`src/rtl/gerador_entradas_fuzzy_if.sv`:
```
// Handshake and data bundle between the sampling front-end and the fuzzy rule chain.
interface gerador_entradas_fuzzy_if;
  logic       amostra;
  logic [7:0] referencia;
  logic [7:0] medida;
  logic [7:0] Entrada_01;
  logic [7:0] Entrada_02;
  logic       EN_REGRAS;
  logic       ocupado;
  logic       erro_sat;
  logic       perda;

  modport slave (
    input  amostra, referencia, medida,
    output Entrada_01, Entrada_02, EN_REGRAS, ocupado, erro_sat, perda
  );

  modport master (
    output amostra, referencia, medida,
    input  Entrada_01, Entrada_02, EN_REGRAS, ocupado, erro_sat, perda
  );
endinterface

```
`src/rtl/gerador_entradas_fuzzy.sv`:
```
// Fuzzy controller front-end: samples setpoint/measurement, forms error and change-of-error,
// scales/saturates to offset-binary and holds them while the rule chain runs.
module gerador_entradas_fuzzy #(
  parameter int SHIFT_E         = 1,
  parameter int SHIFT_DE        = 0,
  parameter int CICLOS_CONTROLE = 64
) (
  input  logic                     clk_0,
  input  logic                     Srst,
  gerador_entradas_fuzzy_if.slave  bus_if
);

  typedef enum logic [2:0] {OCIOSO, CALCULA, SATURA, DISPARA, ESPERA} estado_t;

  localparam int            CW      = (CICLOS_CONTROLE > 1) ? $clog2(CICLOS_CONTROLE) : 1;
  localparam logic [CW-1:0] CNT_FIM = CW'(CICLOS_CONTROLE - 1);

  estado_t            estado_q, estado_d;
  logic [7:0]         ref_q, ref_d, med_q, med_d;
  logic signed [8:0]  e_q, e_d, e_prev_q, e_prev_d;
  logic signed [9:0]  de_q, de_d;
  logic               primeira_q, primeira_d;
  logic [CW-1:0]      cnt_q, cnt_d;
  logic [7:0]         ent1_q, ent1_d, ent2_q, ent2_d;
  logic               sat_q, sat_d, perda_q, perda_d;

  logic               aceita;
  logic signed [9:0]  es, ds;
  logic               es_hi, es_lo, ds_hi, ds_lo;
  logic [7:0]         es_ob, ds_ob;

  // Scaled values and their offset-binary clamp, consumed only in SATURA.
  always_comb begin
    es    = $signed({e_q[8], e_q}) >>> SHIFT_E;
    ds    = de_q >>> SHIFT_DE;
    es_hi = es > 10'sd127;
    es_lo = es < -10'sd128;
    ds_hi = ds > 10'sd127;
    ds_lo = ds < -10'sd128;
    es_ob = es_hi ? 8'hFF : es_lo ? 8'h00 : (es[7:0] ^ 8'h80);
    ds_ob = ds_hi ? 8'hFF : ds_lo ? 8'h00 : (ds[7:0] ^ 8'h80);
  end

  always_comb begin
    estado_d   = estado_q;
    ref_d      = ref_q;
    med_d      = med_q;
    e_d        = e_q;
    de_d       = de_q;
    e_prev_d   = e_prev_q;
    primeira_d = primeira_q;
    cnt_d      = cnt_q;
    ent1_d     = ent1_q;
    ent2_d     = ent2_q;
    sat_d      = sat_q;
    // The edge that closes ESPERA is also the return to OCIOSO, so a strobe there
    // is taken, giving a back-to-back period of CICLOS_CONTROLE+3.
    aceita  = bus_if.amostra &&
              (estado_q == OCIOSO || (estado_q == ESPERA && cnt_q == CNT_FIM));
    perda_d = bus_if.amostra && (estado_q != OCIOSO) && !aceita;

    case (estado_q)
      OCIOSO: begin
        if (aceita) begin
          ref_d    = bus_if.referencia;
          med_d    = bus_if.medida;
          estado_d = CALCULA;
        end
      end
      CALCULA: begin
        e_d      = {1'b0, ref_q} - {1'b0, med_q};
        de_d     = primeira_q ? 10'sd0 : ({e_d[8], e_d} - {e_prev_q[8], e_prev_q});
        estado_d = SATURA;
      end
      SATURA: begin
        ent1_d     = es_ob;
        ent2_d     = ds_ob;
        sat_d      = es_hi | es_lo | ds_hi | ds_lo;
        e_prev_d   = e_q;
        primeira_d = 1'b0;
        estado_d   = DISPARA;
      end
      DISPARA: begin
        cnt_d    = '0;
        estado_d = ESPERA;
      end
      ESPERA: begin
        if (cnt_q == CNT_FIM) begin
          if (aceita) begin
            ref_d    = bus_if.referencia;
            med_d    = bus_if.medida;
            estado_d = CALCULA;
          end else begin
            estado_d = OCIOSO;
          end
        end else begin
          cnt_d = cnt_q + CW'(1);
        end
      end
      default: estado_d = OCIOSO;
    endcase
  end

  always_ff @(posedge clk_0) begin
    if (!Srst) begin
      estado_q   <= OCIOSO;
      ref_q      <= '0;
      med_q      <= '0;
      e_q        <= '0;
      de_q       <= '0;
      e_prev_q   <= '0;
      primeira_q <= 1'b1;
      cnt_q      <= '0;
      ent1_q     <= 8'd128;
      ent2_q     <= 8'd128;
      sat_q      <= 1'b0;
      perda_q    <= 1'b0;
    end else begin
      estado_q   <= estado_d;
      ref_q      <= ref_d;
      med_q      <= med_d;
      e_q        <= e_d;
      de_q       <= de_d;
      e_prev_q   <= e_prev_d;
      primeira_q <= primeira_d;
      cnt_q      <= cnt_d;
      ent1_q     <= ent1_d;
      ent2_q     <= ent2_d;
      sat_q      <= sat_d;
      perda_q    <= perda_d;
    end
  end

  assign bus_if.Entrada_01 = ent1_q;
  assign bus_if.Entrada_02 = ent2_q;
  assign bus_if.EN_REGRAS  = (estado_q == DISPARA);
  assign bus_if.ocupado    = (estado_q != OCIOSO);
  assign bus_if.erro_sat   = sat_q;
  assign bus_if.perda      = perda_q;

endmodule
```
`src/flat_wrapper.sv`:
```
// flat-port wrapper written by rule: the top's interface ports become plain ports
module gerador_entradas_fuzzy_flat 
#(
  parameter int SHIFT_E         = 1,
  parameter int SHIFT_DE        = 0,
  parameter int CICLOS_CONTROLE = 64
)
  (clk_0, Srst, bus_if_amostra, bus_if_referencia, bus_if_medida, bus_if_Entrada_01, bus_if_Entrada_02, bus_if_EN_REGRAS, bus_if_ocupado, bus_if_erro_sat, bus_if_perda);
  gerador_entradas_fuzzy_if bus_if_i ();
  input  logic clk_0;
  input  logic Srst;
  input wire logic [$bits(bus_if_i.amostra)-1:0] bus_if_amostra;
  input wire logic [$bits(bus_if_i.referencia)-1:0] bus_if_referencia;
  input wire logic [$bits(bus_if_i.medida)-1:0] bus_if_medida;
  output wire logic [$bits(bus_if_i.Entrada_01)-1:0] bus_if_Entrada_01;
  output wire logic [$bits(bus_if_i.Entrada_02)-1:0] bus_if_Entrada_02;
  output wire logic [$bits(bus_if_i.EN_REGRAS)-1:0] bus_if_EN_REGRAS;
  output wire logic [$bits(bus_if_i.ocupado)-1:0] bus_if_ocupado;
  output wire logic [$bits(bus_if_i.erro_sat)-1:0] bus_if_erro_sat;
  output wire logic [$bits(bus_if_i.perda)-1:0] bus_if_perda;
  assign bus_if_i.amostra = bus_if_amostra;
  assign bus_if_i.referencia = bus_if_referencia;
  assign bus_if_i.medida = bus_if_medida;
  assign bus_if_Entrada_01 = bus_if_i.Entrada_01;
  assign bus_if_Entrada_02 = bus_if_i.Entrada_02;
  assign bus_if_EN_REGRAS = bus_if_i.EN_REGRAS;
  assign bus_if_ocupado = bus_if_i.ocupado;
  assign bus_if_erro_sat = bus_if_i.erro_sat;
  assign bus_if_perda = bus_if_i.perda;
  gerador_entradas_fuzzy #(.SHIFT_E(SHIFT_E), .SHIFT_DE(SHIFT_DE), .CICLOS_CONTROLE(CICLOS_CONTROLE)) u_core (.clk_0(clk_0), .Srst(Srst), .bus_if(bus_if_i));
endmodule
```
`config.mk`:
```
export PLATFORM = asap7
export DESIGN_NAME = gerador_entradas_fuzzy_flat
export DESIGN_NICKNAME = d
export VERILOG_FILES = /design/src/rtl/gerador_entradas_fuzzy_if.sv /design/src/rtl/gerador_entradas_fuzzy.sv /design/src/flat_wrapper.sv
export SDC_FILE = /design/constraint.sdc
export NUM_CORES = 1
export LEC_CHECK = 0
export BUFFER_PORTS_ARGS = -buffer_cell BUFx3_ASAP7_75t_R
export CORE_MARGIN = 3
export CORE_UTILIZATION = 37
export CORNER = BC
export CTS_CLUSTER_SIZE = 12
export DETAILED_ROUTE_END_ITERATION = 8
export PLACE_DENSITY = 0.58
export SYNTH_ARGS = -nofsm -noshare
export SYNTH_HDL_FRONTEND = slang
export SYNTH_SLANG_ARGS = --single-unit
```
`constraint.sdc`:
```
# times in ps, capacitances in fF
create_clock -name clk_0 -period 460 [get_ports clk_0]
set_input_delay 69 -clock clk_0 [delete_from_list [all_inputs] [get_ports clk_0]]
set_output_delay 69 -clock clk_0 [all_outputs]
set_load 2 [all_outputs]
```
### Word-level counts from Yosys, hierarchy flattened

Cells that the tools add are included.

| operators by class | value |
|---|---|
| $add $sub $neg | 3 |
| multiply operators | 0 |
| div/mod/pow operators | 0 |
| $lt $le $gt $ge | 4 |
| equal/unequal tests | 8 |
| shift-type cells | 0 |
| mux-type cells | 17 |
| bitwise operators | 5 |
| reduce and logical (&&, ||, !) cells | 13 |

Operator list:

| cell | count |
|---|---|
| 8-bit two-way mux | 8 |
| 8-bit case mux with 2 select lines | 2 |
| 3-bit case mux with 5 select lines | 1 |
| 6-bit case mux with 2 select lines | 1 |
| 10-bit by 8-bit greater-than comparator with 1-bit output (second input constant) | 1 |
| 10-bit by 8-bit < comparator with 1-bit output (second input constant) | 1 |
| 10-bit two-way mux | 1 |
| 9-bit by 9-bit subtractor with 10-bit output | 1 |
| 8-bit by 8-bit subtractor with 9-bit output | 1 |
| 8-bit greater-than comparator (second input constant) | 1 |
| 8-bit < comparator (second input constant) | 1 |
| 6-bit by 1-bit adder with 6-bit output (second input constant) | 1 |
| 3-bit by 2-bit == test with 1-bit output (second input constant) | 2 |
| 6-bit == test (second input constant) | 1 |
| 3-bit two-way mux | 2 |
| 6-bit two-way mux | 1 |
| 2-bit AND reduction | 3 |
| 1-bit logical AND | 4 |
| 2-bit inequality test (second input constant) | 2 |
| 2-bit nonzero test | 2 |
| 3-bit by 1-bit == test with 1-bit output (second input constant) | 1 |
| 3-bit == test (second input constant) | 1 |
| 3-bit logical NOT | 1 |
| 1-bit bitwise OR | 3 |
| 6 further kinds | 7 |

| storage, ports and cells | value |
|---|---|
| bits in registers | 72 |
| latch bits | 0 |
| memory bits (writable) | 0 |
| bits in read-only memories | 0 |
| output and inout port bits | 20 |
| logic and storage cells | 62 |
| memories | 0 |

### Logic depth before layout (Yosys ltp)

Gate-level depths: netlist of the first run.

| depth | value |
|---|---|
| word-level depth | 7 |
| gate-level depth with buffers | 13 |
| mapped depth without buffers | 13 |

### Worst setup path before layout of the first run

Ideal clock, no wire load.

| path | value |
|---|---|
| kind | register to register |
| start point | register u_core.med_q[0] |
| end point | register u_core.de_q[9] |
| library setup time | 13.8 ps |
| arrival time | 322.3 ps |
| slack | 123.9 ps |
| cell stages (with the launch flop) | 13 |
| period minus slack after synthesis | 336.1 ps |
| cell sequence | DFFHQNx1 INVx2 AND2x2 FAx1 FAx1 FAx1 INVx1 FAx1 MAJx2 OA211x2 OA31x2 MAJx2 OAI22x1 |

| between the ends | value |
|---|---|
| word-level cells in the longest chain between the ends | 3 |

RTL lines:

| item | line | RTL |
|---|---|---|
| from (decl) | gerador_entradas_fuzzy.sv:19 | `logic [7:0] ref_q, ref_d, med_q, med_d;` |
| from (signal assigned) | gerador_entradas_fuzzy.sv:121 | `med_q <= med_d;` |
| 8-bit by 8-bit subtractor with 9-bit output | gerador_entradas_fuzzy.sv:71 | `e_d = {1'b0, ref_q} - {1'b0, med_q};` |
| 9-bit by 9-bit subtractor with 10-bit output | gerador_entradas_fuzzy.sv:72 | `de_d = primeira_q ? 10'sd0 : ({e_d[8], e_d} - {e_prev_q[8], e_prev_q});` |
| 10-bit two-way mux | gerador_entradas_fuzzy.sv:72 |  |
| to (signal assigned) | gerador_entradas_fuzzy.sv:110 | `de_q <= '0;` |
| to (signal assigned) | gerador_entradas_fuzzy.sv:123 | `de_q <= de_d;` |
| to (decl) | gerador_entradas_fuzzy.sv:21 | `logic signed [9:0] de_q, de_d;` |

No other way between the ends.
A chain may end at the register's enable or synchronous reset.

### Final worst setup path of the first run

Same ends and word-level chain as after synthesis.

==> metrics.yaml, run 1 <==
drt-total-wl_mm: 1.04
dpl-instance-area_um2: 58.3
start_kind: "flop"
cts_root_buffer: "BUFx4"
synth_top_area_share: 0.347
first_pass_iters: 2
r2r_slack_ps: 97
slowest_delay_ps: 59
finalMaxSlewViolations: 0
finalHoldViolCount: 0
syn_avg_cell_area_um2: 0.126
wl_m3_um: 451
die_x_um: 18.1
cts_resized: 0
ir_drop_mv: 3.05
n_fill_cell: 725
p_total_w: 0.000830
synthTopCellsByCount: "DFFHQNx1, INVx1, OA211x2"
grt_max_degree: 54
drive_above_1_share: 0.377
finalInstanceArea_um2: 60.2
crit_family: "adder cells"
cts_tree: "built"
via_per_inst: 6.66
worst_pin_slew_ps: 150
ios: 39
via_count: 3623
crit_top_cell: "FAx1"
htreeDepth: 3
clock_latency_ps: 48
hold_class: "flop to flop"
synth_cell_type_count: 41
finClkSkew_ps: 3.79
start_util: 0.380
numPortBuffers: 38
synth.area.top_cells: "DFFHQNx1, OA211x2, AO21x1"
die_y_um: 18.1
ant_nets: 0
setup_slack_ps: 97.0
rsz0062_at_grt: "no"
wl_per_cell_um: 1.91
yosys_register_bits: 65
syn_area_um2: 54.6
cpMaxStageDelayCell: "FAx1"
cts-buffers-inserted: 9
worst_setup_path_end_kind: "flop"
grt_pass1_wl_mm: 1.66
max_freq_mhz: 2760
outcome: "completed"
syn_inst: 432
relSlewSlack: 0.531
ys_seq_area_frac: 0.347
ys.flop_type: "DFFHQNx1"
fin_nets: 475
required_ps: 494
period_needed_ps: 363
grt_pass1_vias: 3310
fp.coreArea_um2: 144
clock_path_buffers: 2
grt_usage: 0.0393
post-route-period-util: 0.789
clock-sinks: 65
grt-ovfl-total: 0
first_iter_violations: 88
hold_buffers: 0
postCtsSetupBuffers: 0
report.final.setup_viol: 0
antenna_cells: 0
yosysTopAreaCell: "DFFHQNx1"
power_density_nw_per_um2: 13800
hpwlAfterDp_um: 781
dp_cells: 529
yosysMostFrequentCell: "DFFHQNx1"
worstPathArrival_ps: 397
maxCapViolCount: 0
synthArstFlopShare: 0
wl_m2_um: 440
routabilityCongestion: 0.514
drc: 0
design.die.area_um2: 329
dpl_worst_slack_ps: 101
synth.yosys.warnings: 1
finalNonFillerCells: 544
clkSlewWorstSetupHoldPaths_ps: 17
path_class: "flop to flop"
crit_path_max_fanout: 4
crit_chain: "INVx2 > AND2x2 > FAx1 > FAx1 > FAx1 > INVx1 > FAx1 > MAJx2 > OA211x2 > OA31x2 > MAJx2 > OAI22x1"
area_growth_pct: 10.2
route.m4.wl_um: 126
leakage_nw: 39.3
cp_num_buf_inv: 2
tns_ps: 0
synth_fp_nets: 455
rows: 44
-- stage by stage --
| step | utilization | hold WS [ps] |
|---|---|---|
| after floorplan | - | 34.4 |
| after global placement | 0.405 | 35.6 |
| after detailed placement | 0.405 | 35.9 |
| after CTS | 0.419 | 36.2 |
| after global routing | 0.419 | 36.4 |
| final | 0.419 | 36.3 |
-- registers in the layout, indices dropped and copies added, names as in the netlist --
register,cells
u_core.med_q,8
u_core.bus_if.perda,1
u_core.e_prev_q,2
u_core.bus_if.Entrada_02,8
u_core.de_q,10
u_core.cnt_q,6
u_core.bus_if.Entrada_01,8
u_core.ref_q,8
u_core.primeira_q,1
u_core.estado_q,3
u_core.bus_if.erro_sat,1
u_core.e_q,9
-- cells by family after synthesis --
kind of cell             after synthesis  synth area share
AND/OR/NAND/NOR                      128             0.217
XOR/XNOR                              19            0.0571
buffers and inverters                 85            0.0884
flip-flops                            65             0.347
adder cells (fa/ha/maj)               12            0.0342
AO/OA/AOI/OAI                        123             0.256
-- path summary, 6_finish.rpt --
path                                              startpoint                     endpoint  cells past startpoint
worst min register to register   u_core.de_q[9]$_SDFFE_PN0P_  u_core.de_q[9]$_SDFFE_PN0P_                      1
worst max-delay path            u_core.med_q[0]$_SDFFE_PN0P_  u_core.de_q[9]$_SDFFE_PN0P_                     12
worst min-delay path             u_core.de_q[9]$_SDFFE_PN0P_  u_core.de_q[9]$_SDFFE_PN0P_                      1
worst max register to register  u_core.med_q[0]$_SDFFE_PN0P_  u_core.de_q[9]$_SDFFE_PN0P_                     12
-- worst reg2reg max path, stage by stage (launching register included) --
cell      delay, ps
DFFHQNx1         44
INVx2            12
AND2x2           18
FAx1             59
FAx1             38
FAx1             28
INVx1            20
FAx1             24
MAJx2            31
OA211x2          24
OA31x2           21
MAJx2            23
OAI22x1          10
-- placed cells by master (no fill, tap or decap), types with 4 or more instances in the layout --
master / netlist / final
BUFx4: 0 / 9
OA21x2: 17 / 17
AOI211x1: 4 / 4
AO21x1: 39 / 39
AND4x1: 7 / 7
OA211x2: 40 / 40
AND3x1: 15 / 15
XNOR2x1: 4 / 4
NOR2x1: 17 / 17
XNOR2x2: 9 / 9
XOR2x2: 5 / 5
INVx2: 4 / 4
FAx1: 4 / 4
OR4x1: 7 / 7
MAJx2: 8 / 8
AND2x2: 16 / 16
BUFx4f: 0 / 5
INVx1: 50 / 50
NAND2x1: 37 / 37
AO221x1: 5 / 5
OR2x2: 6 / 6
BUFx3: 4 / 38
DFFHQNx1: 65 / 65
OR3x1: 15 / 15
-- layout make-up --
class | instances | area (um2) | share of cell area
Clock buffer | 15 | 1.94 | 0.0322
Inverter | 56 | 2.58 | 0.0429
Multi-Input combinational cell | 282 | 30.8 | 0.512
Sequential cell | 65 | 19.0 | 0.315
Tap cell | 88 | 2.57 | 0.0426
Timing Repair Buffer | 38 | 3.32 | 0.0552
-- power by group --
part	internal, W	total, W	leakage [nW]	switching (W)
Combinational	0.000194	0.000363	27.2	0.000169
Clock	0.000101	0.000179	1.58	0.0000776
Sequential	0.000256	0.000288	10.5	0.0000319
Total	0.000551	0.000830	39.3	0.000279
-- metal layers --
| metal | global-route usage | part of all wire |
|---|---|---|
| M2 | 0.0879 | 0.42 |
| M6 | 0 | 0 |
| M7 | 0 | 0 |
| M5 | 0.00873 | 0.019 |
| M3 | 0.0676 | 0.43 |
| M4 | 0.0286 | 0.12 |
Power figures use the tool's default switching activity.
==> run 2, diff against run 1 <==
Settings changed: PLACE_DENSITY 0.58 to 0.6.
Clock period 460 ps to 320 ps, I/O delays scaled along.
==> run 2 against run 1 <==
Wire length grew 1.8%. Core utilization grew 1.2 points. Maximum frequency grew 14%. Clock skew shrank 1.0 ps. Critical path depth grew 2. Final cell count grew 2.9%. Register-to-register slack lost 95 ps. Sequential share of layout area shrank 0.85 points. Flip-flop and latch count is the same. First-iteration DRC count grew 69%. Setup slack lost 95 ps. Critical endpoint is now u_core.de_q[7]$_SDFFE_PN0P_.
==> metrics.yaml, run 2 (same netlist as run 1, synthesis figures left out) <==
die_x_um: 18.1  # unchanged
regMostFlops: "u_core.de_q"
leakage_nw: 41.2  # +4.8%
start_util: 0.380  # unchanged
worst_pin_slew_ps: 131  # -19.3 ps
dpl_worst_slack_ps: 1.83  # -99.6 ps
tns_ps: 0  # unchanged
path_class: "flop to flop"
cts-buffers-inserted: 9  # unchanged
clock-sinks: 65  # unchanged
mostFrequentLayoutCell: "DFFHQNx1"
hold_ws_ps: 17.9  # -18.4 ps
finalMaxSlewViolations: 0  # unchanged
cts_root_buffer: "BUFx4"
fp.coreArea_um2: 144  # unchanged
start_kind: "flop"
setup_slack_ps: 1.65  # -95.4 ps
finalNonFillerCells: 560  # +2.9%
clock_path_buffers: 2  # unchanged
antenna_cells: 0  # unchanged
drive_above_1_share: 0.398  # +0.0211
ir_drop_mv: 4.14  # +36%
maxCapViolCount: 0  # unchanged
worst_setup_path_end_kind: "flop"
cts_tree: "built"
grt-ovfl-total: 0  # unchanged
power_density_nw_per_um2: 20200  # +47%
clkSlewWorstSetupHoldPaths_ps: 18  # about the same
hpwlAfterDp_um: 801  # +2.5%
design.die.area_um2: 329  # unchanged
crit_path_max_fanout: 3  # -1
final_cell_mix: "DFFHQNx1, BUFx3, INVx1"
outcome: "completed"
largest_reg_flops: 10  # unchanged
required_ps: 355  # -140 ps
first_iter_violations: 149  # +69%
grt_usage: 0.0401  # +0.000799
post-route-period-util: 0.995  # +0.206
via_count: 3695  # +2.0%
hold_class: "primary input to flop"
max_freq_mhz: 3140  # +14%
period_needed_ps: 318  # -44.6 ps
finalHoldViolCount: 0  # unchanged
routabilityCongestion: 0.520  # +1.3%
dp_cells: 543  # +2.6%
hold_buffers: 0  # unchanged
largestRegisters: "u_core.de_q x10, u_core.e_q x9"
grt_pass1_vias: 3402  # +2.8%
report.final.setup_viol: 0  # unchanged
htreeDepth: 3  # unchanged
finClkSkew_ps: 2.79  # -1.00 ps
ant_nets: 0  # unchanged
clock_latency_ps: 48  # about the same
wl_per_cell_um: 1.89  # -1.1%
fin_util: 0.431  # +0.0117
relSlewSlack: 0.591  # +0.0604
grt_pass1_wl_mm: 1.70  # +1.9%
fin_nets: 490  # +3.2%
grt_max_degree: 54  # unchanged
drt-total-wl_mm: 1.06  # +1.8%
worstPathArrival_ps: 353  # -44 ps
ios: 39  # unchanged
area_growth_pct: 13.3
via_per_inst: 6.60  # -0.93%
first_pass_iters: 4  # +2
rows: 44  # unchanged
rsz0062_at_grt: "yes"
drc: 0  # unchanged
numPortBuffers: 38  # unchanged
die_y_um: 18.1  # unchanged
-- run 2: cell type report --
type | instances | area [um2]
sequential | 65 | 19.0
clock inverter | 3 | 0.306
tap | 88 | 2.57
multi-input combinational | 282 | 30.9
clock buffer | 13 | 1.94
timing repair buffer | 53 | 4.64
inverter | 56 | 2.58
fill | 737 | 81.8
-- run 2: critical path: stages (launching register included) --
cell and delay (ps):
DFFHQNx1 43, INVx2 8, AND2x4 15, FAx1 34, BUFx3 18, FAx1 22
FAx1 21, INVx1 17, BUFx3 16, AOI211x1 12, OR4x1 33, AND4x1 15
OR3x1 23, XNOR2x1 17, OAI22x1 11
-- run 2: stage by stage --
step           total power [W]  area [um2]
2_1_floorplan         0.000900        54.7
3_3_place_gp          0.000966        59.5
3_5_place_dp          0.000971        59.5
4_1_cts                0.00126        61.8
5_1_grt                0.00129        61.9
6_report               0.00125        61.9
-- run 2: path summary, 6_finish.rpt --
path / from / endpoint / slack (ps) / cells past startpoint
setup / recovery: u_core.med_q[0]$_SDFFE_PN0P_ / u_core.de_q[7]$_SDFFE_PN0P_ / 2 / 14
hold / removal: bus_if_referencia[6] / u_core.ref_q[6]$_SDFFE_PN0P_ / 18 / 2
setup reg to reg: u_core.med_q[0]$_SDFFE_PN0P_ / u_core.de_q[7]$_SDFFE_PN0P_ / 2 / 14
hold reg to reg: u_core.de_q[9]$_SDFFE_PN0P_ / u_core.de_q[9]$_SDFFE_PN0P_ / 36 / 1
-- run 2: layer usage --
layer	GRT usage	share of wire	vias to the layer above	wire length, um
M4	0.0278	0.11	21	117
M7	0	0	-	0
M6	0	0	0	0
M2	0.0880	0.42	1993	449
M5	0.00946	0.017	0	18
M1	-	-	1537	-
M3	0.0711	0.45	144	473
-- run 2: report_power, final --
group | internal (W) | total [W] | switching [W]
Sequential | 0.000367 | 0.000409 | 0.0000417
Clock | 0.000165 | 0.000292 | 0.000127
Combinational | 0.000296 | 0.000549 | 0.000252
Total | 0.000829 | 0.00125 | 0.000421
-- run 2: timing repair --
action	CTS	global route
cloned	0	0
setup endpoints to repair	2	6
pin swaps	0	2
hold endpoints to repair	0	0
resized for setup	0	0
setup buffers	0	1
